<file path="src/rtl/instr_prefetch_buffer_pkg.sv">
// Shared fetch-side types, widths and defaults for the instruction prefetch buffer.
package instr_prefetch_buffer_pkg;

  localparam int unsigned XLEN = 32;
  localparam logic [XLEN-1:0] INSTR_ALIGN_MASK = 32'hFFFF_FFFC;
  localparam int unsigned DEFAULT_DEPTH = 4;
  localparam int unsigned DEFAULT_MAX_OUTSTANDING = 2;

  typedef enum logic [0:0] {
    StIdle,
    StWaitGnt
  } fetch_state_e;

  function automatic logic [XLEN-1:0] align_addr(input logic [XLEN-1:0] addr);
    return addr & INSTR_ALIGN_MASK;
  endfunction

endpackage

</file>
<file path="src/rtl/instr_prefetch_buffer_if.sv">
// Instruction-side bus: req/addr held until gnt, in-order rvalid responses.
interface instr_prefetch_buffer_if;
  import instr_prefetch_buffer_pkg::*;

  logic            req;
  logic [XLEN-1:0] addr;
  logic            gnt;
  logic            rvalid;
  logic [XLEN-1:0] rdata;
  logic            err;

  modport master (output req, addr, input gnt, rvalid, rdata, err);
  modport slave  (input req, addr, output gnt, rvalid, rdata, err);

endinterface

</file>
<file path="src/rtl/instr_prefetch_buffer_fifo.sv">
// Synchronous FIFO with flush; head is read straight from storage flops, no bypass.
module instr_prefetch_buffer_fifo #(
  parameter int unsigned WIDTH = 65,
  parameter int unsigned DEPTH = 4,
  localparam int unsigned PtrW = $clog2(DEPTH),
  localparam int unsigned CntW = $clog2(DEPTH + 1)
) (
  input  logic             clk_i,
  input  logic             rst_ni,
  input  logic             flush_i,
  input  logic             push_i,
  input  logic [WIDTH-1:0] wdata_i,
  input  logic             pop_i,
  output logic [WIDTH-1:0] rdata_o,
  output logic             valid_o,
  output logic [CntW-1:0]  count_o
);

  logic [WIDTH-1:0] mem_q [DEPTH];
  logic [PtrW-1:0]  rd_ptr_q, wr_ptr_q;
  logic [CntW-1:0]  count_q;
  logic             do_push, do_pop;

  assign do_pop  = pop_i && (count_q != '0);
  // A full FIFO still accepts a push when the head leaves in the same cycle.
  assign do_push = push_i && ((count_q != CntW'(DEPTH)) || do_pop);

  always_ff @(posedge clk_i) begin
    if (!rst_ni) begin
      mem_q    <= '{default: '0};
      rd_ptr_q <= '0;
      wr_ptr_q <= '0;
      count_q  <= '0;
    end else if (flush_i) begin
      rd_ptr_q <= '0;
      wr_ptr_q <= '0;
      count_q  <= '0;
    end else begin
      if (do_push) begin
        mem_q[wr_ptr_q] <= wdata_i;
        wr_ptr_q        <= wr_ptr_q + PtrW'(1);
      end
      if (do_pop) begin
        rd_ptr_q <= rd_ptr_q + PtrW'(1);
      end
      count_q <= count_q + CntW'(do_push) - CntW'(do_pop);
    end
  end

  assign rdata_o = mem_q[rd_ptr_q];
  assign valid_o = (count_q != '0);
  assign count_o = count_q;

endmodule

</file>
<file path="src/rtl/instr_prefetch_buffer.sv">
// Instruction prefetcher: issues credit-limited bus requests, buffers kept responses in a
// FIFO and drops responses that became stale through a redirect.
module instr_prefetch_buffer
  import instr_prefetch_buffer_pkg::*;
#(
  parameter int unsigned DEPTH           = DEFAULT_DEPTH,
  parameter int unsigned MAX_OUTSTANDING = DEFAULT_MAX_OUTSTANDING
) (
  input  logic                           CLK,
  input  logic                           RST_N,
  input  logic [XLEN-1:0]                boot_addr_i,
  input  logic                           redirect_i,
  input  logic [XLEN-1:0]                redirect_addr_i,
  input  logic                           ready_i,
  output logic                           valid_o,
  output logic [XLEN-1:0]                rdata_o,
  output logic [XLEN-1:0]                addr_o,
  output logic                           err_o,
  output logic                           busy_o,
  instr_prefetch_buffer_if.master        instr
);

  localparam int unsigned OutW     = $clog2(MAX_OUTSTANDING + 1);
  localparam int unsigned FifoCntW = $clog2(DEPTH + 1);
  localparam int unsigned EntryW   = 2 * XLEN + 1;

  fetch_state_e        state_q, state_d;
  logic [XLEN-1:0]     fetch_addr_q, fetch_addr_d;
  logic [XLEN-1:0]     target_q, target_d;
  logic [XLEN-1:0]     resp_addr_q, resp_addr_d;
  logic                stale_q, stale_d;
  logic [OutW-1:0]     live_q, live_d, discard_q, discard_d;
  logic [FifoCntW-1:0] fifo_count;
  logic                granted, drop, push, pop, credit;
  logic [XLEN-1:0]     push_rdata;
  logic [EntryW-1:0]   push_entry, head_entry;
  int unsigned         count_next, live_next, discard_next;

  assign instr.req  = (state_q == StWaitGnt);
  assign instr.addr = fetch_addr_q;

  assign granted    = instr.req && instr.gnt;
  // Responses in the redirect cycle are stale whatever the counters say.
  assign drop       = instr.rvalid && (redirect_i || (discard_q != '0));
  assign push       = instr.rvalid && !drop;
  assign pop        = valid_o && ready_i && !redirect_i;
  assign push_rdata = instr.err ? '0 : instr.rdata;
  assign push_entry = {push_rdata, instr.err, resp_addr_q};

  always_comb begin
    fetch_addr_d = fetch_addr_q;
    target_d     = target_q;
    resp_addr_d  = resp_addr_q;
    stale_d      = stale_q;
    live_next    = 32'(live_q);
    discard_next = 32'(discard_q);
    count_next   = 32'(fifo_count);

    if (redirect_i) begin
      // Everything in flight, plus a grant landing now, becomes stale.
      discard_next = discard_next + live_next + 32'(granted) - 32'(instr.rvalid);
      live_next    = 0;
      count_next   = 0;
      resp_addr_d  = align_addr(redirect_addr_i);
      if (instr.req && !instr.gnt) begin
        stale_d  = 1'b1;
        target_d = align_addr(redirect_addr_i);
      end else begin
        stale_d      = 1'b0;
        fetch_addr_d = align_addr(redirect_addr_i);
      end
    end else begin
      if (granted) begin
        if (stale_q) begin
          discard_next = discard_next + 1;
          fetch_addr_d = target_q;
          stale_d      = 1'b0;
        end else begin
          live_next    = live_next + 1;
          fetch_addr_d = fetch_addr_q + 32'd4;
        end
      end
      if (drop) begin
        discard_next = discard_next - 1;
      end
      if (push) begin
        live_next   = live_next - 1;
        resp_addr_d = resp_addr_q + 32'd4;
        count_next  = count_next + 1;
      end
      if (pop) begin
        count_next = count_next - 1;
      end
    end

    credit = (count_next + live_next < DEPTH) && (live_next + discard_next < MAX_OUTSTANDING);
    live_d    = OutW'(live_next);
    discard_d = OutW'(discard_next);

    state_d = state_q;
    unique case (state_q)
      StIdle:    state_d = credit ? StWaitGnt : StIdle;
      StWaitGnt: if (instr.gnt) state_d = credit ? StWaitGnt : StIdle;
      default:   state_d = StIdle;
    endcase
  end

  always_ff @(posedge CLK) begin
    if (!RST_N) begin
      state_q      <= StIdle;
      fetch_addr_q <= align_addr(boot_addr_i);
      target_q     <= '0;
      resp_addr_q  <= align_addr(boot_addr_i);
      stale_q      <= 1'b0;
      live_q       <= '0;
      discard_q    <= '0;
    end else begin
      state_q      <= state_d;
      fetch_addr_q <= fetch_addr_d;
      target_q     <= target_d;
      resp_addr_q  <= resp_addr_d;
      stale_q      <= stale_d;
      live_q       <= live_d;
      discard_q    <= discard_d;
    end
  end

  instr_prefetch_buffer_fifo #(
    .WIDTH(EntryW),
    .DEPTH(DEPTH)
  ) u_fifo (
    .clk_i  (CLK),
    .rst_ni (RST_N),
    .flush_i(redirect_i),
    .push_i (push),
    .wdata_i(push_entry),
    .pop_i  (pop),
    .rdata_o(head_entry),
    .valid_o(valid_o),
    .count_o(fifo_count)
  );

  assign {rdata_o, err_o, addr_o} = head_entry;
  assign busy_o = instr.req || (live_q != '0) || (discard_q != '0);

endmodule

</file>
<file path="src/flat_wrapper.sv">
// flat-port wrapper written by rule: the top's interface ports become plain ports
module instr_prefetch_buffer_flat import instr_prefetch_buffer_pkg::*;
#(
  parameter int unsigned DEPTH           = DEFAULT_DEPTH,
  parameter int unsigned MAX_OUTSTANDING = DEFAULT_MAX_OUTSTANDING
)
  (CLK, RST_N, boot_addr_i, redirect_i, redirect_addr_i, ready_i, valid_o, rdata_o, addr_o, err_o, busy_o, instr_req, instr_addr, instr_gnt, instr_rvalid, instr_rdata, instr_err);
  instr_prefetch_buffer_if instr_i ();
  input  logic CLK;
  input  logic RST_N;
  input  logic [XLEN-1:0] boot_addr_i;
  input  logic redirect_i;
  input  logic [XLEN-1:0] redirect_addr_i;
  input  logic ready_i;
  output logic valid_o;
  output logic [XLEN-1:0] rdata_o;
  output logic [XLEN-1:0] addr_o;
  output logic err_o;
  output logic busy_o;
  output wire logic [$bits(instr_i.req)-1:0] instr_req;
  output wire logic [$bits(instr_i.addr)-1:0] instr_addr;
  input wire logic [$bits(instr_i.gnt)-1:0] instr_gnt;
  input wire logic [$bits(instr_i.rvalid)-1:0] instr_rvalid;
  input wire logic [$bits(instr_i.rdata)-1:0] instr_rdata;
  input wire logic [$bits(instr_i.err)-1:0] instr_err;
  assign instr_req = instr_i.req;
  assign instr_addr = instr_i.addr;
  assign instr_i.gnt = instr_gnt;
  assign instr_i.rvalid = instr_rvalid;
  assign instr_i.rdata = instr_rdata;
  assign instr_i.err = instr_err;
  instr_prefetch_buffer #(.DEPTH(DEPTH), .MAX_OUTSTANDING(MAX_OUTSTANDING)) u_core (.CLK(CLK), .RST_N(RST_N), .boot_addr_i(boot_addr_i), .redirect_i(redirect_i), .redirect_addr_i(redirect_addr_i), .ready_i(ready_i), .valid_o(valid_o), .rdata_o(rdata_o), .addr_o(addr_o), .err_o(err_o), .busy_o(busy_o), .instr(instr_i));
endmodule
</file>
<file path="config.mk">
export PLATFORM = ihp-sg13g2
export DESIGN_NAME = instr_prefetch_buffer_flat
export DESIGN_NICKNAME = d
export VERILOG_FILES = /design/src/rtl/instr_prefetch_buffer_pkg.sv /design/src/rtl/instr_prefetch_buffer_if.sv /design/src/rtl/instr_prefetch_buffer_fifo.sv /design/src/rtl/instr_prefetch_buffer.sv /design/src/flat_wrapper.sv
export SDC_FILE = /design/constraint.sdc
export NUM_CORES = 1
export LEC_CHECK = 0
export BUFFER_PORTS_ARGS = -buffer_cell sg13g2_buf_2
export CELL_PAD_IN_SITES_DETAIL_PLACEMENT = 0
export CELL_PAD_IN_SITES_GLOBAL_PLACEMENT = 1
export CORE_ASPECT_RATIO = 0.8
export CORE_UTILIZATION = 50
export DETAILED_ROUTE_END_ITERATION = 8
export GPL_ROUTABILITY_DRIVEN = 0
export HOLD_SLACK_MARGIN = 0.1
export PLACE_DENSITY = 0.93
export RECOVER_POWER = 100
export SYNTH_ARGS = -nofsm -noshare
export SYNTH_HDL_FRONTEND = slang
export SYNTH_HIERARCHICAL = 1
export SYNTH_SLANG_ARGS = --single-unit
</file>
<file path="constraint.sdc">
create_clock -name CLK -period 2.1 [get_ports CLK]
set_input_delay 0.21 -clock CLK [delete_from_list [all_inputs] [get_ports CLK]]
set_output_delay 0.21 -clock CLK [all_outputs]
set_load 0.03 [all_outputs]
</file>
<file path="ihp-sg13g2_excerpts/config.mk">
# From ihp-sg13g2/config.mk (excerpt)
# The design's config.mk overrides what is set with ?=.
export DONT_USE_CELLS += \
sg13g2_lgcp_1 \
sg13g2_sighold \
sg13g2_slgcp_1 \
sg13g2_dfrbp_2
export MIN_ROUTING_LAYER    ?= Metal2
export MAX_ROUTING_LAYER    ?= Metal5
</file>
<file path="ihp-sg13g2_excerpts/tech.lef">
# From ihp-sg13g2/lef/sg13g2_tech.lef (excerpt)
LAYER Metal1
  TYPE ROUTING ;
  DIRECTION HORIZONTAL ;
  PITCH 0.42 ;
  WIDTH 0.16 ;
END Metal1
LAYER Metal2
  TYPE ROUTING ;
  DIRECTION VERTICAL ;
  PITCH 0.48 ;
  WIDTH 0.20 ;
END Metal2
LAYER Metal3
  TYPE ROUTING ;
  DIRECTION HORIZONTAL ;
  PITCH 0.42 ;
  WIDTH 0.20 ;
END Metal3
LAYER Metal4
  TYPE ROUTING ;
  DIRECTION VERTICAL ;
  PITCH 0.48 ;
  WIDTH 0.20 ;
END Metal4
LAYER Metal5
  TYPE ROUTING ;
  DIRECTION HORIZONTAL ;
  PITCH 0.42 ;
  WIDTH 0.20 ;
END Metal5
# From ihp-sg13g2/lef/sg13g2_stdcell.lef (excerpt)
SITE CoreSite
  CLASS CORE ;
  SIZE 0.48 BY 3.78 ;
END CoreSite
</file>
<file path="ihp-sg13g2_excerpts/setRC.tcl">
# From ihp-sg13g2/setRC.tcl (excerpt)
# kohm/um and pF/um, for estimates until the routed wires are extracted.
set_layer_rc -layer Metal2 -resistance 2.53519E-03 -capacitance 1.69121E-04
set_layer_rc -layer Metal3 -resistance 1.54329E-03 -capacitance 1.82832E-04
set_layer_rc -layer Metal4 -resistance 6.31424E-04 -capacitance 1.66454E-04
set_layer_rc -layer Metal5 -resistance 6.84051E-04 -capacitance 8.57431E-05
set_wire_rc -signal -resistance 2.07259E-03 -capacitance 1.73072E-04
set_wire_rc -clock -resistance 2.48603E-03 -capacitance 1.44812E-04
</file>
<file path="ihp-sg13g2_excerpts/cells.lib">
/* Parts of the Liberty data used for synthesis and timing (excerpt, values as in the source).
   Cells: for some kinds of gate, the type with the most total area after synthesis (run 1). It also
   covers part of the worst setup path after synthesis (run 1). Delay tables are given for some arcs
   of that path. Where several tables fit an arc's edges, the slowest sets its delay; tables that
   set no delay on this path are left out. Everything else is left out. */
/* ihp-sg13g2/lib/sg13g2_stdcell_typ_1p20V_25C.lib */
library (sg13g2_stdcell_typ_1p20V_25C) {
  delay_model : table_lookup;
  capacitive_load_unit (1,pf);
  leakage_power_unit : "1pW";
  time_unit : "1ns";
  voltage_unit : "1V";
  nom_temperature : 25;
  nom_voltage : 1.2;
  operating_conditions (sg13g2_stdcell_typ_1p20V_25C) {
    process : 1;
    temperature : 25;
    voltage : 1.2;
  }
  lu_table_template (TIMING_DELAY_7x7ds1) {
    variable_1 : input_net_transition;
    variable_2 : total_output_net_capacitance;
  }
  cell (sg13g2_and2_1) {
    area : 9.072;
    cell_leakage_power : 137.61;
    pin (X) {
      direction : "output";
      function : "(A*B)";
    }
    pin (A) {
      direction : "input";
      capacitance : 0.00254256;
    }
    pin (B) {
      direction : "input";
      capacitance : 0.00253612;
    }
  }
  cell (sg13g2_buf_1) {
    area : 7.2576;
    pin (X) {
      direction : "output";
      function : "A";
      timing () {
        related_pin : "A";
        timing_sense : positive_unate;
        timing_type : combinational;
        cell_rise (TIMING_DELAY_7x7ds1) {
          index_1 ("0.0186, 0.0966, 0.174, 0.3294, 0.6408, 1.263, 2.5074");
          index_2 ("0.001, 0.0234, 0.039, 0.0648, 0.108, 0.18, 0.3");
          values ( \
            "0.0497009, 0.115315, 0.158891, 0.230819, 0.350969, 0.551218, 0.884669", \
            "0.0829743, 0.149228, 0.192875, 0.26469, 0.385024, 0.585176, 0.91895", \
            "0.103788, 0.170779, 0.214343, 0.286279, 0.406452, 0.606907, 0.940268", \
            "0.132908, 0.202704, 0.246186, 0.317797, 0.437829, 0.63809, 0.971759", \
            "0.172056, 0.249008, 0.292117, 0.363637, 0.483223, 0.683356, 1.01661", \
            "0.224761, 0.315172, 0.358203, 0.429152, 0.5489, 0.747993, 1.08054", \
            "0.295565, 0.406667, 0.45348, 0.525325, 0.64542, 0.845755, 1.1786" \
          );
        }
      }
    }
    pin (A) {
      direction : "input";
      capacitance : 0.00226339;
    }
  }
  cell (sg13g2_dfrbpq_1) {
    area : 48.9888;
    cell_leakage_power : 510.516;
    pin (Q) {
      direction : "output";
      function : "IQ";
    }
    pin (CLK) {
      direction : "input";
      capacitance : 0.00276968;
    }
    pin (D) {
      direction : "input";
      capacitance : 0.00141962;
    }
    pin (RESET_B) {
      direction : "input";
      capacitance : 0.00508666;
    }
    ff (IQ,IQN) {
      clear : "RESET_B'";
      clocked_on : "CLK";
      next_state : "D";
    }
  }
  cell (sg13g2_mux2_1) {
    area : 18.144;
    cell_leakage_power : 246.339;
    pin (X) {
      direction : "output";
      function : "(!S*A0)+(S*A1)";
      timing () {
        related_pin : "S";
        timing_sense : negative_unate;
        timing_type : combinational;
        when : "(A0 * !A1)";
        cell_rise (TIMING_DELAY_7x7ds1) {
          index_1 ("0.0186, 0.0966, 0.174, 0.3294, 0.6408, 1.263, 2.5074");
          index_2 ("0.001, 0.0234, 0.039, 0.0648, 0.108, 0.18, 0.3");
          values ( \
            "0.115562, 0.184804, 0.228487, 0.300162, 0.420002, 0.619189, 0.950864", \
            "0.148863, 0.218209, 0.261906, 0.333675, 0.453421, 0.652689, 0.984593", \
            "0.169573, 0.238893, 0.282511, 0.354227, 0.473924, 0.673092, 1.00505", \
            "0.198968, 0.268352, 0.312032, 0.383808, 0.503451, 0.702602, 1.03451", \
            "0.239616, 0.309238, 0.352924, 0.424786, 0.544443, 0.743686, 1.07545", \
            "0.291374, 0.361519, 0.405289, 0.477068, 0.596893, 0.796155, 1.12786", \
            "0.354329, 0.426147, 0.46997, 0.541779, 0.661602, 0.861093, 1.19323" \
          );
        }
      }
    }
    pin (A0) {
      direction : "input";
      capacitance : 0.00278055;
    }
    pin (A1) {
      direction : "input";
      capacitance : 0.00288461;
    }
    pin (S) {
      direction : "input";
      capacitance : 0.00505031;
    }
  }
  cell (sg13g2_nor2b_1) {
    area : 9.072;
    pin (Y) {
      direction : "output";
      function : "!(A+!B_N)";
      timing () {
        related_pin : "B_N";
        timing_sense : positive_unate;
        timing_type : combinational;
        cell_rise (TIMING_DELAY_7x7ds1) {
          index_1 ("0.0186, 0.0966, 0.174, 0.3294, 0.6408, 1.263, 2.5074");
          index_2 ("0.001, 0.0234, 0.039, 0.0648, 0.108, 0.18, 0.3");
          values ( \
            "0.0718906, 0.203199, 0.292994, 0.441362, 0.689935, 1.10338, 1.79305", \
            "0.105429, 0.236985, 0.327056, 0.475574, 0.724119, 1.13847, 1.82787", \
            "0.126989, 0.258726, 0.348764, 0.49739, 0.746092, 1.15988, 1.85035", \
            "0.15766, 0.290193, 0.380441, 0.529099, 0.777586, 1.19165, 1.88131", \
            "0.199678, 0.335331, 0.425212, 0.574097, 0.822785, 1.23694, 1.92687", \
            "0.257633, 0.399417, 0.489182, 0.638048, 0.887326, 1.3009, 1.99071", \
            "0.33249, 0.488753, 0.578974, 0.728364, 0.977157, 1.39116, 2.08124" \
          );
        }
      }
    }
    pin (A) {
      direction : "input";
      capacitance : 0.00292348;
    }
    pin (B_N) {
      direction : "input";
      capacitance : 0.00226593;
    }
  }
  cell (sg13g2_o21ai_1) {
    area : 9.072;
    cell_leakage_power : 126.64;
    pin (Y) {
      direction : "output";
      function : "!((A1+A2)*B1)";
    }
    pin (A1) {
      direction : "input";
      capacitance : 0.00337155;
    }
    pin (A2) {
      direction : "input";
      capacitance : 0.0033406;
    }
    pin (B1) {
      direction : "input";
      capacitance : 0.00320963;
    }
  }
}
</file>
* After elaboration in Yosys (flattened, before gate mapping)
Index checks and enable logic that the tools add are counted.
Operators by class: add/sub/neg operators 17, order comparisons 5, eq/ne operators 5, mux-type cells 35, bitwise operators 5, reduce and logical (&&, ||, !) cells 26
Operator list (count):
- 2-to-1 mux 32 bit | 23
- bitwise mux 260 bit | 1
- 2-to-1 mux 65 bit | 3
- binary-select mux 65 bit (select 2 bit) | 1
- demux 65 bit (select 2 bit) | 1
- subtractor 32 x 1 -> 32 bit (second input constant) | 3
- adder 32 x 3 -> 32 bit (second input constant) | 2
- adder 32 bit | 2
- adder 32 x 1 -> 32 bit | 1
- < comparator 32 x 2 -> 1 bit (second input constant) | 1
- < comparator 32 x 3 -> 1 bit (second input constant) | 1
- subtractor 32 x 1 -> 32 bit | 1
- logical AND 1 bit | 10
- AND reduction 2 bit | 4
- adder 2 x 1 -> 3 bit (second input constant) | 2
- greater-or-equal comparator 3 bit (second input constant) | 2
- != test 3 x 1 -> 1 bit (second input constant) | 2
- != test 3 bit (second input constant) | 2
- NOT 2 -> 3 bit | 2
- nonzero test 2 bit | 3
- 2-to-1 mux 1 bit | 5
- adder 2 x 1 -> 2 bit (second input constant) | 2
- adder 3 x 1 -> 4 bit (second input constant) | 1
- logical OR 1 bit | 4
- other kinds (10) | 14
Word-level totals: register bits after elaboration 367, input port bits 103, output and inout bits 100

* Logic depth before layout (Yosys ltp)
Gate-level depths: netlist (run 1).
depth after elaboration 16, gate-level depth with buffers 13

* Hierarchy
Netlist (run 1), hierarchy kept.
Modules (own cells, without submodules):
- instr_prefetch_buffer_fifo | times used 1, cells each 1055, area an instance 25142.1 sq um
- instr_prefetch_buffer | times used 1, cells each 862, area an instance 12070.6 sq um

* Least setup slack after synthesis (run 1)
No wires, ideal clock.
path kind input port to flip-flop, from input port instr_rvalid, to register u_core/u_fifo/mem_q[100] (netlist name), setup time 0.118 ns, data arrival time 1.625 ns, required time 1.982 ns, path slack 0.357 ns, cell stages on the path 12, buffers on the path 6, cells stage by stage buf_2 -> nor2b_1 -> nand2_2 -> inv_2 -> buf_1 -> buf_2 -> nor2b_1 -> nand4_1 -> buf_4 -> buf_16 -> buf_16 -> mux2_1
Between the ends: cells in the longest elaborated chain, start to end 5
RTL lines:
- start: declaration | line flat_wrapper.sv:23 | input wire logic [$bits(instr_i.rvalid)-1:0] instr_rvalid;
- logical AND 1 bit | line instr_prefetch_buffer.sv:44 | assign drop = instr.rvalid && (redirect_i || (discard_q != '0));
- zero test 1 bit | line instr_prefetch_buffer.sv:45 | assign push = instr.rvalid && !drop;
- logical AND 1 bit * | line instr_prefetch_buffer.sv:45
- via u_core.push | line instr_prefetch_buffer.sv:34 | logic granted, drop, push, pop, credit;
- logical AND 1 bit * | line instr_prefetch_buffer_fifo.sv:26 | assign do_push = push_i && ((count_q != CntW'(DEPTH)) || do_pop);
- AND reduction 2 bit (no line) *
- end signal: indexed assignment | line instr_prefetch_buffer_fifo.sv:40 | mem_q[wr_ptr_q] <= wdata_i;
- end: declaration | line instr_prefetch_buffer_fifo.sv:19 | logic [WIDTH-1:0] mem_q [DEPTH];
The timed path passes the listed nets; every way through them passes the cells marked *. A chain may end at the register's enable or synchronous reset.

* Worst setup path in the final report (run 1)
from register u_core.u_fifo.count_q[1] (netlist: u_core/u_fifo/count_o[1]), to register u_core/u_fifo/mem_q[163] (netlist name)
Between the ends: cells in the longest elaborated chain, start to end 7, elaborated cells on any way between the ends 8, those cells by class eq/ne: 1; reduce/logical: 7
RTL lines:
- start: declaration | line instr_prefetch_buffer_fifo.sv:21 | logic [CntW-1:0] count_q;
- start signal: assignment | line instr_prefetch_buffer_fifo.sv:46 | count_q <= count_q + CntW'(do_push) - CntW'(do_pop);
- nonzero test 3 bit | line instr_prefetch_buffer_fifo.sv:51 | assign valid_o = (count_q != '0);
- logical AND 1 bit (2 in series) | line instr_prefetch_buffer.sv:46 | assign pop = valid_o && ready_i && !redirect_i;
- via u_core.pop | line instr_prefetch_buffer.sv:34
- logical AND 1 bit | line instr_prefetch_buffer_fifo.sv:24 | assign do_pop = pop_i && (count_q != '0);
- logical OR 1 bit | line instr_prefetch_buffer_fifo.sv:26
- logical AND 1 bit | line instr_prefetch_buffer_fifo.sv:26
- AND reduction 2 bit (no line)
The timed path passes the listed nets, and every way through them passes these cells.

* The excerpt's cells in the synthesized netlist (run 1)
Cells by type:
- dfrbpq_1 | count 363, area of all instances 17782.9 sq um
- mux2_1 | count 301, area of all instances 5461.3 sq um
- and2_1 | count 381, area of all instances 3456.4 sq um
- o21ai_1 | count 112, area of all instances 1016.1 sq um
- buf_1 | count 106, area of all instances 769.3 sq um
- nor2b_1 | count 44, area of all instances 399.2 sq um
- other types (32) | count 610, area of all instances 8327.5 sq um
- all cells | count 1917, area of all instances 37212.7 sq um

* Cell delays on the worst setup path before layout (run 1)
No wires, ideal clock.
Launch: path kind input port to flip-flop, input arrival 0.2100 ns
Arcs:
- buf_2 | pins A->X, edge in and out rise->rise, input slew 0.0000 ns, load 0.0182 pF, cell delay 0.0734 ns, arrival at the output 0.2834 ns
- nor2b_1 | pins B_N->Y, edge in and out rise->rise, input slew 0.0478 ns, load 0.0153 pF, cell delay 0.1682 ns, arrival at the output 0.4516 ns
- nand2_2 | pins B->Y, edge in and out rise->fall, input slew 0.1461 ns, load 0.0194 pF, cell delay 0.1158 ns, arrival at the output 0.5673 ns
- inv_2 | pins A->Y, edge in and out fall->rise, input slew 0.0918 ns, load 0.0294 pF, cell delay 0.0894 ns, arrival at the output 0.6568 ns
- buf_1 | pins A->X, edge in and out rise->rise, input slew 0.0767 ns, load 0.0330 pF, cell delay 0.1673 ns, arrival at the output 0.8241 ns
- buf_2 | pins A->X, edge in and out rise->rise, input slew 0.1424 ns, load 0.0285 pF, cell delay 0.1511 ns, arrival at the output 0.9751 ns
- nor2b_1 | pins B_N->Y, edge in and out rise->rise, input slew 0.0715 ns, load 0.0062 pF, cell delay 0.1254 ns, arrival at the output 1.1005 ns
- nand4_1 | pins D->Y, edge in and out rise->fall, input slew 0.0704 ns, load 0.0036 pF, cell delay 0.1206 ns, arrival at the output 1.2211 ns
- buf_4 | pins A->X, edge in and out fall->fall, input slew 0.0888 ns, load 0.0252 pF, cell delay 0.1131 ns, arrival at the output 1.3342 ns
- buf_16 | pins A->X, edge in and out fall->fall, input slew 0.0360 ns, load 0.1088 pF, cell delay 0.0907 ns, arrival at the output 1.4249 ns
- buf_16 | pins A->X, edge in and out fall->fall, input slew 0.0366 ns, load 0.0500 pF, cell delay 0.0804 ns, arrival at the output 1.5053 ns
- mux2_1 | pins S->X, edge in and out fall->rise, input slew 0.0259 ns, load 0.0014 pF, cell delay 0.1199 ns, arrival at the output 1.6252 ns
End of the path: data arrival time 1.6252 ns, required time 1.9823 ns, path slack 0.3571 ns

==> summary.md, run 1 <==
| Metric | Value |
|---|---|
| Routed Wire Length | `72900 um` |
| Max clock buf depth | `3` |
| Synth Register Bits | `363` |
| Metal4 wire len | `1080 um` |
| Final instance area | `43700 um2` |
| Reg area | `17800 um2` |
| Post-Syn Instances | `1917` |
| Global-route wire length before repair | `112000 um` |
| Multi-input gate area | `17000 um2` |
| Clock sink count | `~360` |
| Tmin final | `1.94 ns` |
| Unrepaired setup endpoints after global routing | `no` |
| CP Launch Point | `u_core/u_fifo/count_o[1]` |
| Pwr Density | `401 nW/um2` |
| Final Util | `59.3%` |
| WL/cell | `about 28 um` |
| # rows | `64` |
| Setup TNS | `0 ns` |
| Max-Cap Viols | `0` |
| Outcome | `complete, no violations` |
| Vias in the first global route | `15890` |
| Iter 0 DRT Violations | `620` |
| Core ar. | `between 70000 and 80000 um2` |
| Final ANT Viol Nets | `0` |
| Main synth FF type | `dfrbpq_1` |
| Yosys synthesis warning count | `5` |
| Hold Path Origin | `redirect_addr_i[25]` |
| CP Capture Type | `flop` |
| Register area share after synthesis | `between 40 and 50%` |
| Hold Path Sink | `u_core/target_q[25]` |
| CP max FO | `8` |
| Min-Delay Path Class | `in2reg` |
| Die W | `340 um` |
| Worst Skew | `0.0104 ns` |
| # fillers | `roughly 3800` |
| Share of cells above drive strength 1 | `~8%` |
| R2r setup slk | `roughly 0.16 ns` |
| DRC Markers | `0` |
| Top cells by area, synth | `dfrbpq_1 48%, mux2_1 15%, and2_1 9.3%` |
| CTS resizes | `0` |
| Pin slew with the least headroom to its limit | `0.451 ns` |
| Slew headroom | `approximately 80%` |
| Tap Cells | `0` |
| Setup bufs post-CTS | `0` |
| Number of iterations in the first detailed-routing pass | `7` |
| Period Utilization, post-route | `between 90 and 100%` |
| # diodes | `0` |
| Chip height | `279 um` |
| H-Tree Depth | `3` |
| Worst Setup Start Kind | `flop` |
| Area grow syn2layout | `17.4%` |
| Fmax | `approximately 520 MHz` |
| Synth Cell Area | `37200 um2` |
| Placed Area | `41300 um2` |
| Max Slew Vio Count | `0` |
| Count leader, synth | `and2_1` |
| Num CTS Buffers | `55` |
| Post-layout net count | `around 2700` |
| Die ar. | `between 90000 and 100000 um2` |
| Fin. Hold Viols | `0` |
| Worst-Skew Late Latency | `0.28 ns` |
| Pleak | `around 2.1 uW` |
| CTS tree | `built` |
| Via Count | `15030` |
| Distinct cells, synth | `38` |
| Starting Density | `50.5%` |
| Sum of net half-perimeters after detailed placement | `57100 um` |
| Root Driver | `buf_16` |
| Number of buffers added on ports | `196` |
| WHS Path Cells | `3` |
| Crit path kind | `reg2reg` |
| GRT Residual Overflow | `0` |
| Metal2 wire length | `38800 um` |
| Peak VDD IR | `14.5 mV` |
| Total power | `17500 uW` |
| # setup viols final | `0` |
| Reg-to-Reg End | `u_core/u_fifo/mem_q[163]` |
| CTS Hold Buffers Added | `0` |
| CP Data Required Time | `2.25 ns` |
| Most frequent cells after synthesis | `381 x and2_1, 363 x dfrbpq_1, 301 x mux2_1` |
| Routed wl Metal3 | `33000 um` |
| Initial antenna violation count | `0` |
| Clk pin slew, worst setup/hold paths | `0.03 ns` |
| Share of the synthesized area in the top cell type | `47.8%` |
| R2R cell count | `10` |
| I/O pin total | `203` |
| Hold slack | `0.205 ns` |
| Max-fanout violation count | `0` |
| GRT Total Usage | `9.82%` |
| Synth area leader | `dfrbpq_1` |
| Via density | `5.82` |
| Origin of the critical flop-to-flop path | `u_core/u_fifo/count_o[1]` |
| CP arrival | `2.09 ns` |
| Syn Area/Cell | `19.4 um2` |
| Largest net degree at the start of global routing | `9` |
-- cell families after synthesis --
logic type             Yosys count  synth area share (%)
XOR/XNOR                        35                  1.37
flip-flops                     363                  47.8
AND/OR/NAND/NOR                700                  17.0
AO/OA/AOI/OAI                  237                  6.02
buffers and inverters          213                  6.39
other                            3                0.0585
multiplexers                   366                  21.3
-- state kept, by name (all words and copies together) (netlist names) --
name                    flops
u_core/discard_q            2
u_core/instr.addr          30
u_core/stale_q              1
u_core/u_fifo/rd_ptr_q      2
u_core/target_q            30
u_core/u_fifo/mem_q       260
u_core/u_fifo/count_o       3
u_core/live_q               2
u_core/instr.req            1
u_core/u_fifo/wr_ptr_q      2
u_core/resp_addr_q         30
-- layout make-up --
class                           instances  share of cell area, %
Sequential cell                       363                   40.7
Tie cell                              367                   6.10
Timing Repair Buffer                  408                   7.57
Clock buffer                           58                   6.02
Multi-Input combinational cell       1338                   39.0
Inverter                               50                  0.631
-- stage by stage --
| stage | worst slack [ns] | instances |
|---|---|---|
| floorplan | 0.357 | 2281 |
| global route | 0.0210 | 2584 |
| CTS | 0.191 | 2584 |
| global placement | 0.209 | 2526 |
| detailed placement | 0.199 | 2526 |
| finish | 0.161 | 2584 |
-- layout by cell type, fill, tap and decap left out, types with 44 or more instances in the layout --
master / n
and2_1: 381
dfrbpq_1: 363
tiehi: 363
mux2_1: 301
buf_1: 271
buf_2: 126
o21ai_1: 112
a21oi_1: 93
nand3_1: 66
mux4_1: 65
nand2_1: 61
buf_16: 58
nor2_1: 57
inv_1: 48
nor2b_1: 44
-- how the worst max path moves through the flow --
stage / end / slack (ns) / cells after the start
final: u_core/u_fifo/mem_q[163] / 0.16 / 10
after global routing: u_core/u_fifo/mem_q[253] / 0.02 / 10
after CTS: u_core/u_fifo/mem_q[247] / 0.19 / 10
after detailed placement: u_core/u_fifo/mem_q[78] / 0.20 / 9
after global placement: u_core/u_fifo/mem_q[78] / 0.21 / 9
after floorplan: u_core/u_fifo/mem_q[100] / 0.36 / 12
-- per-layer routing --
layer	vias to the layer above	part of all wire (%)	track usage, %
Metal5	-	0	0
Metal4	0	1.5	0.0863
Metal3	244	45	16.1
Metal2	6888	53	23.9
Metal1	7898	-	-
-- power breakdown --
part           internal (uW)  switching [uW]  total [uW]
clock                   4010            2060        6070
sequential              9720             211        9930
combinational            564             943        1510
-- critical path, cell delays in order (launching register included) --
cell      delay [ns]
dfrbpq_1        0.26
or3_1           0.19
nand3b_1        0.21
inv_1           0.08
or2_1           0.12
nor2_1          0.09
nor4_2          0.16
buf_8           0.14
buf_2           0.15
buf_1           0.22
mux2_1          0.21
No activity file was read; power rests on OpenSTA's default activity.
==> run 2, diff against run 1 <==
CORE_ASPECT_RATIO = 0.6   (was 0.8)
SETUP_SLACK_MARGIN = 0.3   (was not set)
TNS_END_PERCENT = 20   (was not set)
==> summary.md, run 2 (synthesis results as in run 1) <==
| Metric | Value |
|---|---|
| # diodes | `0 (unchanged)` |
| Via density | `5.84 (was 5.82)` |
| Placed insts | `2534 (was 2526)` |
| Die ar. | `95400 um2 (was 94900 um2)` |
| Root Driver | `buf_16 (unchanged)` |
| Most frequent CP cell | `buf_1` |
| DRC Markers | `0 (unchanged)` |
| Worst Skew | `0.00658 ns (was 0.0104 ns)` |
| CP Data Required Time | `2.25 ns (about the same)` |
| Internal power | `14300 uW (about the same)` |
| Tap Cells | `0 (unchanged)` |
| Global-route wire length before repair | `115000 um (was 112000 um)` |
| Vias in the first global route | `16229 (was 15890)` |
| Worst slack, placed | `0.173 ns (was 0.199 ns)` |
| Fmax | `526 MHz (was 516 MHz)` |
| Cell family with most CP delay | `simple AND/OR/NAND/NOR gates (unchanged)` |
| GRT Residual Overflow | `0 (unchanged)` |
| Max incr delay on CP | `0.26 ns (about the same)` |
| Starting Density | `50.9% (was 50.5%)` |
| Fin. Hold Viols | `0 (unchanged)` |
| Pwr Density | `400 nW/um2 (was 401 nW/um2)` |
| Max clock buf depth | `3 (unchanged)` |
| Worst-Skew Late Latency | `0.28 ns (about the same)` |
| Tmin final | `1.90 ns (was 1.94 ns)` |
| Metal2 wire length | `38400 um (was 38800 um)` |
| Hold Path Sink | `u_core/target_q[11] (was u_core/target_q[25])` |
| Peak VDD IR | `11.1 mV (was 14.5 mV)` |
| Area grow syn2layout | `17.9% (was 17.4%)` |
| Unrepaired setup endpoints after global routing | `yes (was no)` |
| Outcome | `complete, no violations (unchanged)` |
| Psw | `3240 uW (was 3210 uW)` |
| Setup TNS | `0 ns (unchanged)` |
| Pleak | `2.10 uW (was 2.13 uW)` |
| Pin slew with the least headroom to its limit | `0.410 ns (was 0.451 ns)` |
| Clk pin slew, worst setup/hold paths | `0.03 ns (about the same)` |
| Chip height | `246 um (was 279 um)` |
| CP arrival | `2.05 ns (was 2.09 ns)` |
| Number of iterations in the first detailed-routing pass | `5 (was 7)` |
| Worst Setup Start Kind | `flop (unchanged)` |
| Routed Wire Length | `73900 um (was 72900 um)` |
| # rows | `55 (was 64)` |
| R2R cell count | `11 (was 10)` |
| Largest net degree at the start of global routing | `9 (unchanged)` |
| Biggest register | `u_core/u_fifo/mem_q (unchanged)` |
| # fillers | `3719 (was 3807)` |
| Share of power burned in registers | `56.5% (was 56.7%)` |
| WL/cell | `28.4 um (was 28.2 um)` |
| Via Count | `15203 (was 15030)` |
| GRT Total Usage | `9.97% (was 9.82%)` |
| Slowest CP cell | `and4_1 (was dfrbpq_1)` |
| WHS Path Cells | `3 (unchanged)` |
| Share of cells above drive strength 1 | `8.38% (was 7.86%)` |
| CTS tree | `built (unchanged)` |
| I/O pin total | `203 (unchanged)` |
| Most common cell after layout, fill and taps aside | `and2_1 (unchanged)` |
| Net Sw Frac | `18.5% (was 18.3%)` |
| Placed Area | `41300 um2 (about the same)` |
| Iter 0 DRT Violations | `854 (was 620)` |
| Post-layout net count | `2704 (was 2686)` |
| Gate power share | `8.6% (about the same)` |
| Number of flip-flops in the largest register | `260 (unchanged)` |
| Max Slew Vio Count | `0 (unchanged)` |
| # setup viols final | `0 (unchanged)` |
| CP Buf/Inv Count | `3 (was 4)` |
| Reg area | `17800 um2 (about the same)` |
| CP cell instances | `and4_1 -> nand4_1 -> buf_1 -> buf_1 -> nor4_1 -> buf_1 -> nand2_1 -> nor3_1 -> nor2_1 -> nor3_1 -> a21oi_1 (was or3_1 -> nand3b_1 -> inv_1 -> or2_1 -> nor2_1 -> nor4_2 -> buf_8 -> buf_2 -> buf_1 -> mux2_1)` |
| Metal4 wire len | `1160 um (was 1080 um)` |
| Reg-to-Reg End | `u_core/instr.addr[23] (was u_core/u_fifo/mem_q[163])` |
| Period Utilization, post-route | `90.6% (was 92.3%)` |
| Clock sink count | `363 (unchanged)` |
| CP Capture Type | `flop (unchanged)` |
| Commonest cells after routing, fill and taps aside | `381 x and2_1, 363 x tiehi, 361 x dfrbpq_1 (was 381 x and2_1, 363 x dfrbpq_1, 363 x tiehi)` |
| Hold Path Origin | `redirect_addr_i[11] (was redirect_addr_i[25])` |
| Initial antenna violation count | `0 (unchanged)` |
| Num CTS Buffers | `55 (unchanged)` |
| Cell Count, Final, Fillers Out | `2602 (was 2584)` |
| Origin of the critical flop-to-flop path | `u_core/instr.addr[4] (was u_core/u_fifo/count_o[1])` |
| Clk pwr share | `34.8% (was 34.7%)` |
| Number of buffers added on ports | `196 (unchanged)` |
| Slew headroom | `83.7% (was 82.0%)` |
| CP max FO | `8 (unchanged)` |
| Die W | `387 um (was 340 um)` |
| Core ar. | `73100 um2 (was 73600 um2)` |
| Routed wl Metal3 | `34400 um (was 33000 um)` |
| Final ANT Viol Nets | `0 (unchanged)` |
| Sum of net half-perimeters after detailed placement | `58100 um (was 57100 um)` |
| Final instance area | `43900 um2 (was 43700 um2)` |
| Max-fanout violation count | `0 (unchanged)` |
| Crit path kind | `reg2reg (unchanged)` |
| H-Tree Depth | `3 (unchanged)` |
| Multi-input gate area | `17000 um2 (about the same)` |
| Setup ws final | `0.197 ns (was 0.161 ns)` |
| Max-Cap Viols | `0 (unchanged)` |
| R2r setup slk | `0.20 ns (was 0.16 ns)` |
| Min-Delay Path Class | `in2reg (unchanged)` |
-- run 2: cell types whose count changed in the layout (fill, tap and decap cells not counted), sizes merged --
cell | previous run | this run
buf | 466 | 483
dlygate4sd3 | 0 | 1
-- run 2: per-layer routing --
layer | up-vias | global-route usage, % | part of all wire, %
Metal1 | 7936 | - | -
Metal2 | 6975 | 22.9 | 52
Metal3 | 286 | 17.3 | 46
Metal4 | 6 | 0.0524 | 1.6
Metal5 | - | 0 | 0.041
-- run 2: worst max path at each step --
stage | startpoint | end | depth (start not counted) | slack [ns]
after floorplan | instr_rvalid | u_core/u_fifo/mem_q[100] | 12 | 0.36
after global placement | redirect_i | u_core/u_fifo/mem_q[145] | 9 | 0.24
after detailed placement | redirect_i | u_core/u_fifo/mem_q[146] | 9 | 0.17
after CTS | u_core/instr.addr[3] | u_core/instr.addr[31] | 8 | 0.25
after global routing | u_core/discard_q[1] | u_core/u_fifo/mem_q[249] | 8 | 0.11
final | u_core/instr.addr[4] | u_core/instr.addr[23] | 11 | 0.20
-- run 2: area by class of cell --
| cell class | instances | area share [%] |
|---|---|---|
| clock buffer | 58 | 6.00 |
| tie | 367 | 6.07 |
| timing repair buffer | 426 | 7.98 |
| sequential | 363 | 40.5 |
| inverter | 50 | 0.625 |
| multi-input combinational | 1338 | 38.8 |
-- run 2: power groups by stage --
stage,combinational (uW),clock (uW),sequential (uW)
after global routing,1660,6420,9950
after floorplan,970,0,10000
final,1510,6110,9920
after global placement,1480,0,9980
after CTS,1520,6160,9920
after detailed placement,1520,0,9990
-- run 2: metrics by stage --
step	total power, uW	hold slack [ns]	util (%)
final	17500	0.204	60.0
after global routing	18000	0.134	60.0
after CTS	17600	0.103	60.1
after detailed placement	11500	0.293	56.5
after global placement	11500	0.294	56.5
after floorplan	11000	0.269	-
-- run 2: worst register-to-register path: stages (launching register included) --
cell and delay (ns):
dfrbpq_1 0.23, and4_1 0.26, nand4_1 0.14, buf_1 0.12, buf_1 0.11, nor4_1 0.13
buf_1 0.25, nand2_1 0.21, nor3_1 0.12, nor2_1 0.06, nor3_1 0.10, a21oi_1 0.07
-- run 2: what timing repair did --
action / in CTS / in global routing
gates cloned: 0 / 0
setup buffers: 0 / 9
setup endpoints to repair: 66 / 252
endpoints found under the hold margin: 0 / 1
hold buffers: 0 / 1
gates resized for setup: 4 / 19
pin swaps: 0 / 5
==> run 3, diff against run 2 <==
CORE_MARGIN = 20   (was not set)
==> summary.md, run 3 (synthesis results as in run 1) <==
| Metric | Value |
|---|---|
| # rows | `55 (unchanged)` |
| Hold Path Origin | `redirect_addr_i[13] (was redirect_addr_i[11])` |
| I/O pin total | `203 (unchanged)` |
| Tap Cells | `0 (unchanged)` |
| Fin. Hold Viols | `0 (unchanged)` |
| Global-route wire length before repair | `113000 um (was 115000 um)` |
| Hold Path Sink | `u_core/target_q[13] (was u_core/target_q[11])` |
| Min-Delay Path Class | `in2reg (unchanged)` |
| # fillers | `3789 (was 3719)` |
| Reg area | `17800 um2 (about the same)` |
| H-Tree Depth | `3 (unchanged)` |
| Most common cell after layout, fill and taps aside | `and2_1 (unchanged)` |
| Outcome | `complete, no violations (unchanged)` |
| DRC Markers | `0 (unchanged)` |
| CP Data Required Time | `2.25 ns (about the same)` |
| Max-Cap Viols | `0 (unchanged)` |
| Chip height | `251 um (was 246 um)` |
| Core ar. | `73100 um2 (unchanged)` |
| Fmax | `538 MHz (was 526 MHz)` |
| Crit path kind | `reg2reg (unchanged)` |
| Origin of the critical flop-to-flop path | `u_core/instr.addr[3] (was u_core/instr.addr[4])` |
| Largest net degree at the start of global routing | `9 (unchanged)` |
| CP max FO | `8 (unchanged)` |
| CP Capture Type | `flop (unchanged)` |
| Commonest cells after routing, fill and taps aside | `381 x and2_1, 363 x tiehi, 362 x dfrbpq_1 (was 381 x and2_1, 363 x tiehi, 361 x dfrbpq_1)` |
| CP arrival | `2.01 ns (was 2.05 ns)` |
| Max clock buf depth | `3 (unchanged)` |
| Via density | `5.81 (was 5.84)` |
| Worst Setup Start Kind | `flop (unchanged)` |
| Final ANT Viol Nets | `0 (unchanged)` |
| R2r setup slk | `0.24 ns (was 0.20 ns)` |
| CTS tree | `built (unchanged)` |
| Unrepaired setup endpoints after global routing | `yes (unchanged)` |
| Root Driver | `buf_16 (unchanged)` |
| # setup viols final | `0 (unchanged)` |
| Post-layout net count | `2709 (was 2704)` |
| # diodes | `0 (unchanged)` |
| Final Util | `60.0% (about the same)` |
| Biggest register | `u_core/u_fifo/mem_q (unchanged)` |
| R2R cell count | `11 (unchanged)` |
| Via Count | `15156 (was 15203)` |
| Routed Wire Length | `74000 um (was 73900 um)` |
| WHS Path Cells | `3 (unchanged)` |
| WL/cell | `28.4 um (about the same)` |
| Die ar. | `98600 um2 (was 95400 um2)` |
| Num CTS Buffers | `55 (unchanged)` |
| Multi-input gate area | `17000 um2 (about the same)` |
| GRT Total Usage | `9.60% (was 9.97%)` |
| Iter 0 DRT Violations | `728 (was 854)` |
| GRT Residual Overflow | `0 (unchanged)` |
| Clk pin slew, worst setup/hold paths | `0.03 ns (about the same)` |
| Slew headroom | `84.2% (was 83.7%)` |
| Period Utilization, post-route | `88.6% (was 90.6%)` |
| Pin slew with the least headroom to its limit | `0.396 ns (was 0.410 ns)` |
| Number of flip-flops in the largest register | `260 (unchanged)` |
| Worst Skew | `0.00964 ns (was 0.00658 ns)` |
| Number of iterations in the first detailed-routing pass | `4 (was 5)` |
| Max-fanout violation count | `0 (unchanged)` |
| Max Slew Vio Count | `0 (unchanged)` |
| Setup TNS | `0 ns (unchanged)` |
| Share of cells above drive strength 1 | `8.02% (was 8.38%)` |
| Tmin final | `1.86 ns (was 1.90 ns)` |
| Clock sink count | `363 (unchanged)` |
| Pleak | `2.08 uW (was 2.10 uW)` |
| Die W | `392 um (was 387 um)` |
| Vias in the first global route | `16176 (was 16229)` |
| Starting Density | `50.9% (unchanged)` |
| Area grow syn2layout | `18.0% (was 17.9%)` |
| Sum of net half-perimeters after detailed placement | `58500 um (was 58100 um)` |
| Number of buffers added on ports | `196 (unchanged)` |
| Worst-Skew Late Latency | `0.28 ns (about the same)` |
| Pwr Density | `399 nW/um2 (was 400 nW/um2)` |
| Peak VDD IR | `12.2 mV (was 11.1 mV)` |
| Reg-to-Reg End | `u_core/instr.addr[23] (unchanged)` |
| Initial antenna violation count | `0 (unchanged)` |
==> run 3: cell types whose count changed in the layout (fill, tap and decap cells not counted), sizes merged <==
cell	previous run	this run
buf	483	489
dlygate4sd3	1	0
==> run 3: worst max path at each step <==
stage | start | to | slack (ns) | cells after the start
6_report | u_core/instr.addr[3] | u_core/instr.addr[23] | 0.24 | 11
5_1_grt | u_core/discard_q[1] | u_core/u_fifo/mem_q[7] | 0.14 | 9
4_1_cts | u_core/instr.addr[4] | u_core/instr.addr[31] | 0.20 | 8
3_5_place_dp | redirect_i | u_core/u_fifo/mem_q[128] | 0.02 | 9
3_3_place_gp | redirect_i | u_core/u_fifo/mem_q[128] | 0.02 | 9
2_1_floorplan | instr_rvalid | u_core/u_fifo/mem_q[100] | 0.36 | 12
==> run 3: report_power, final <==
group | internal, uW | switching (uW) | total, uW
Clock | 4010 | 2060 | 6080
Combinational | 567 | 939 | 1510
Sequential | 9720 | 205 | 9920
==> run 3: per-layer routing <==
layer | track usage, % | wire length (um)
Metal5 | 0 | 6
Metal4 | 0 | 970
Metal3 | 16.4 | 34500
Metal2 | 22.6 | 38600
==> run 3: area by class of cell <==
| cell class | instances | area share (%) |
|---|---|---|
| inverter | 50 | 0.628 |
| tie | 367 | 6.06 |
| multi-input combinational | 1338 | 38.7 |
| timing repair buffer | 431 | 8.08 |
| sequential | 363 | 40.5 |
| clock buffer | 58 | 5.99 |
==> run 3: metrics by stage <==
step | cell area (um2) | hold WS [ns] | setup slack (ns) | power, uW | instances
2_1_floorplan | 39900 | 0.269 | 0.357 | 11000 | 2281
3_3_place_gp | 41300 | 0.287 | 0.0197 | 11500 | 2534
3_5_place_dp | 41300 | 0.300 | 0.0241 | 11500 | 2534
4_1_cts | 44000 | 0.140 | 0.198 | 17600 | 2593
5_1_grt | 43900 | 0.146 | 0.136 | 18000 | 2607
6_report | 43900 | 0.199 | 0.240 | 17500 | 2607
==> run 3: what timing repair did <==
action | CTS | global route
resized for setup | 0 | 25
endpoints found under the hold margin | 0 | 0
pin swaps | 0 | 7
hold buffers | 0 | 0
endpoints found under the setup margin | 173 | 258
setup buffers | 1 | 14
==> run 3: worst max-delay path: stages, from the launching register on <==
cell      delay (ns)
dfrbpq_1        0.24
and4_1          0.28
nand4_1         0.14
buf_1           0.13
buf_1           0.11
nor4_1          0.14
buf_1           0.24
nand2_2         0.14
nor3_1          0.11
nor2_1          0.06
nor3_1          0.09
a21oi_1         0.05
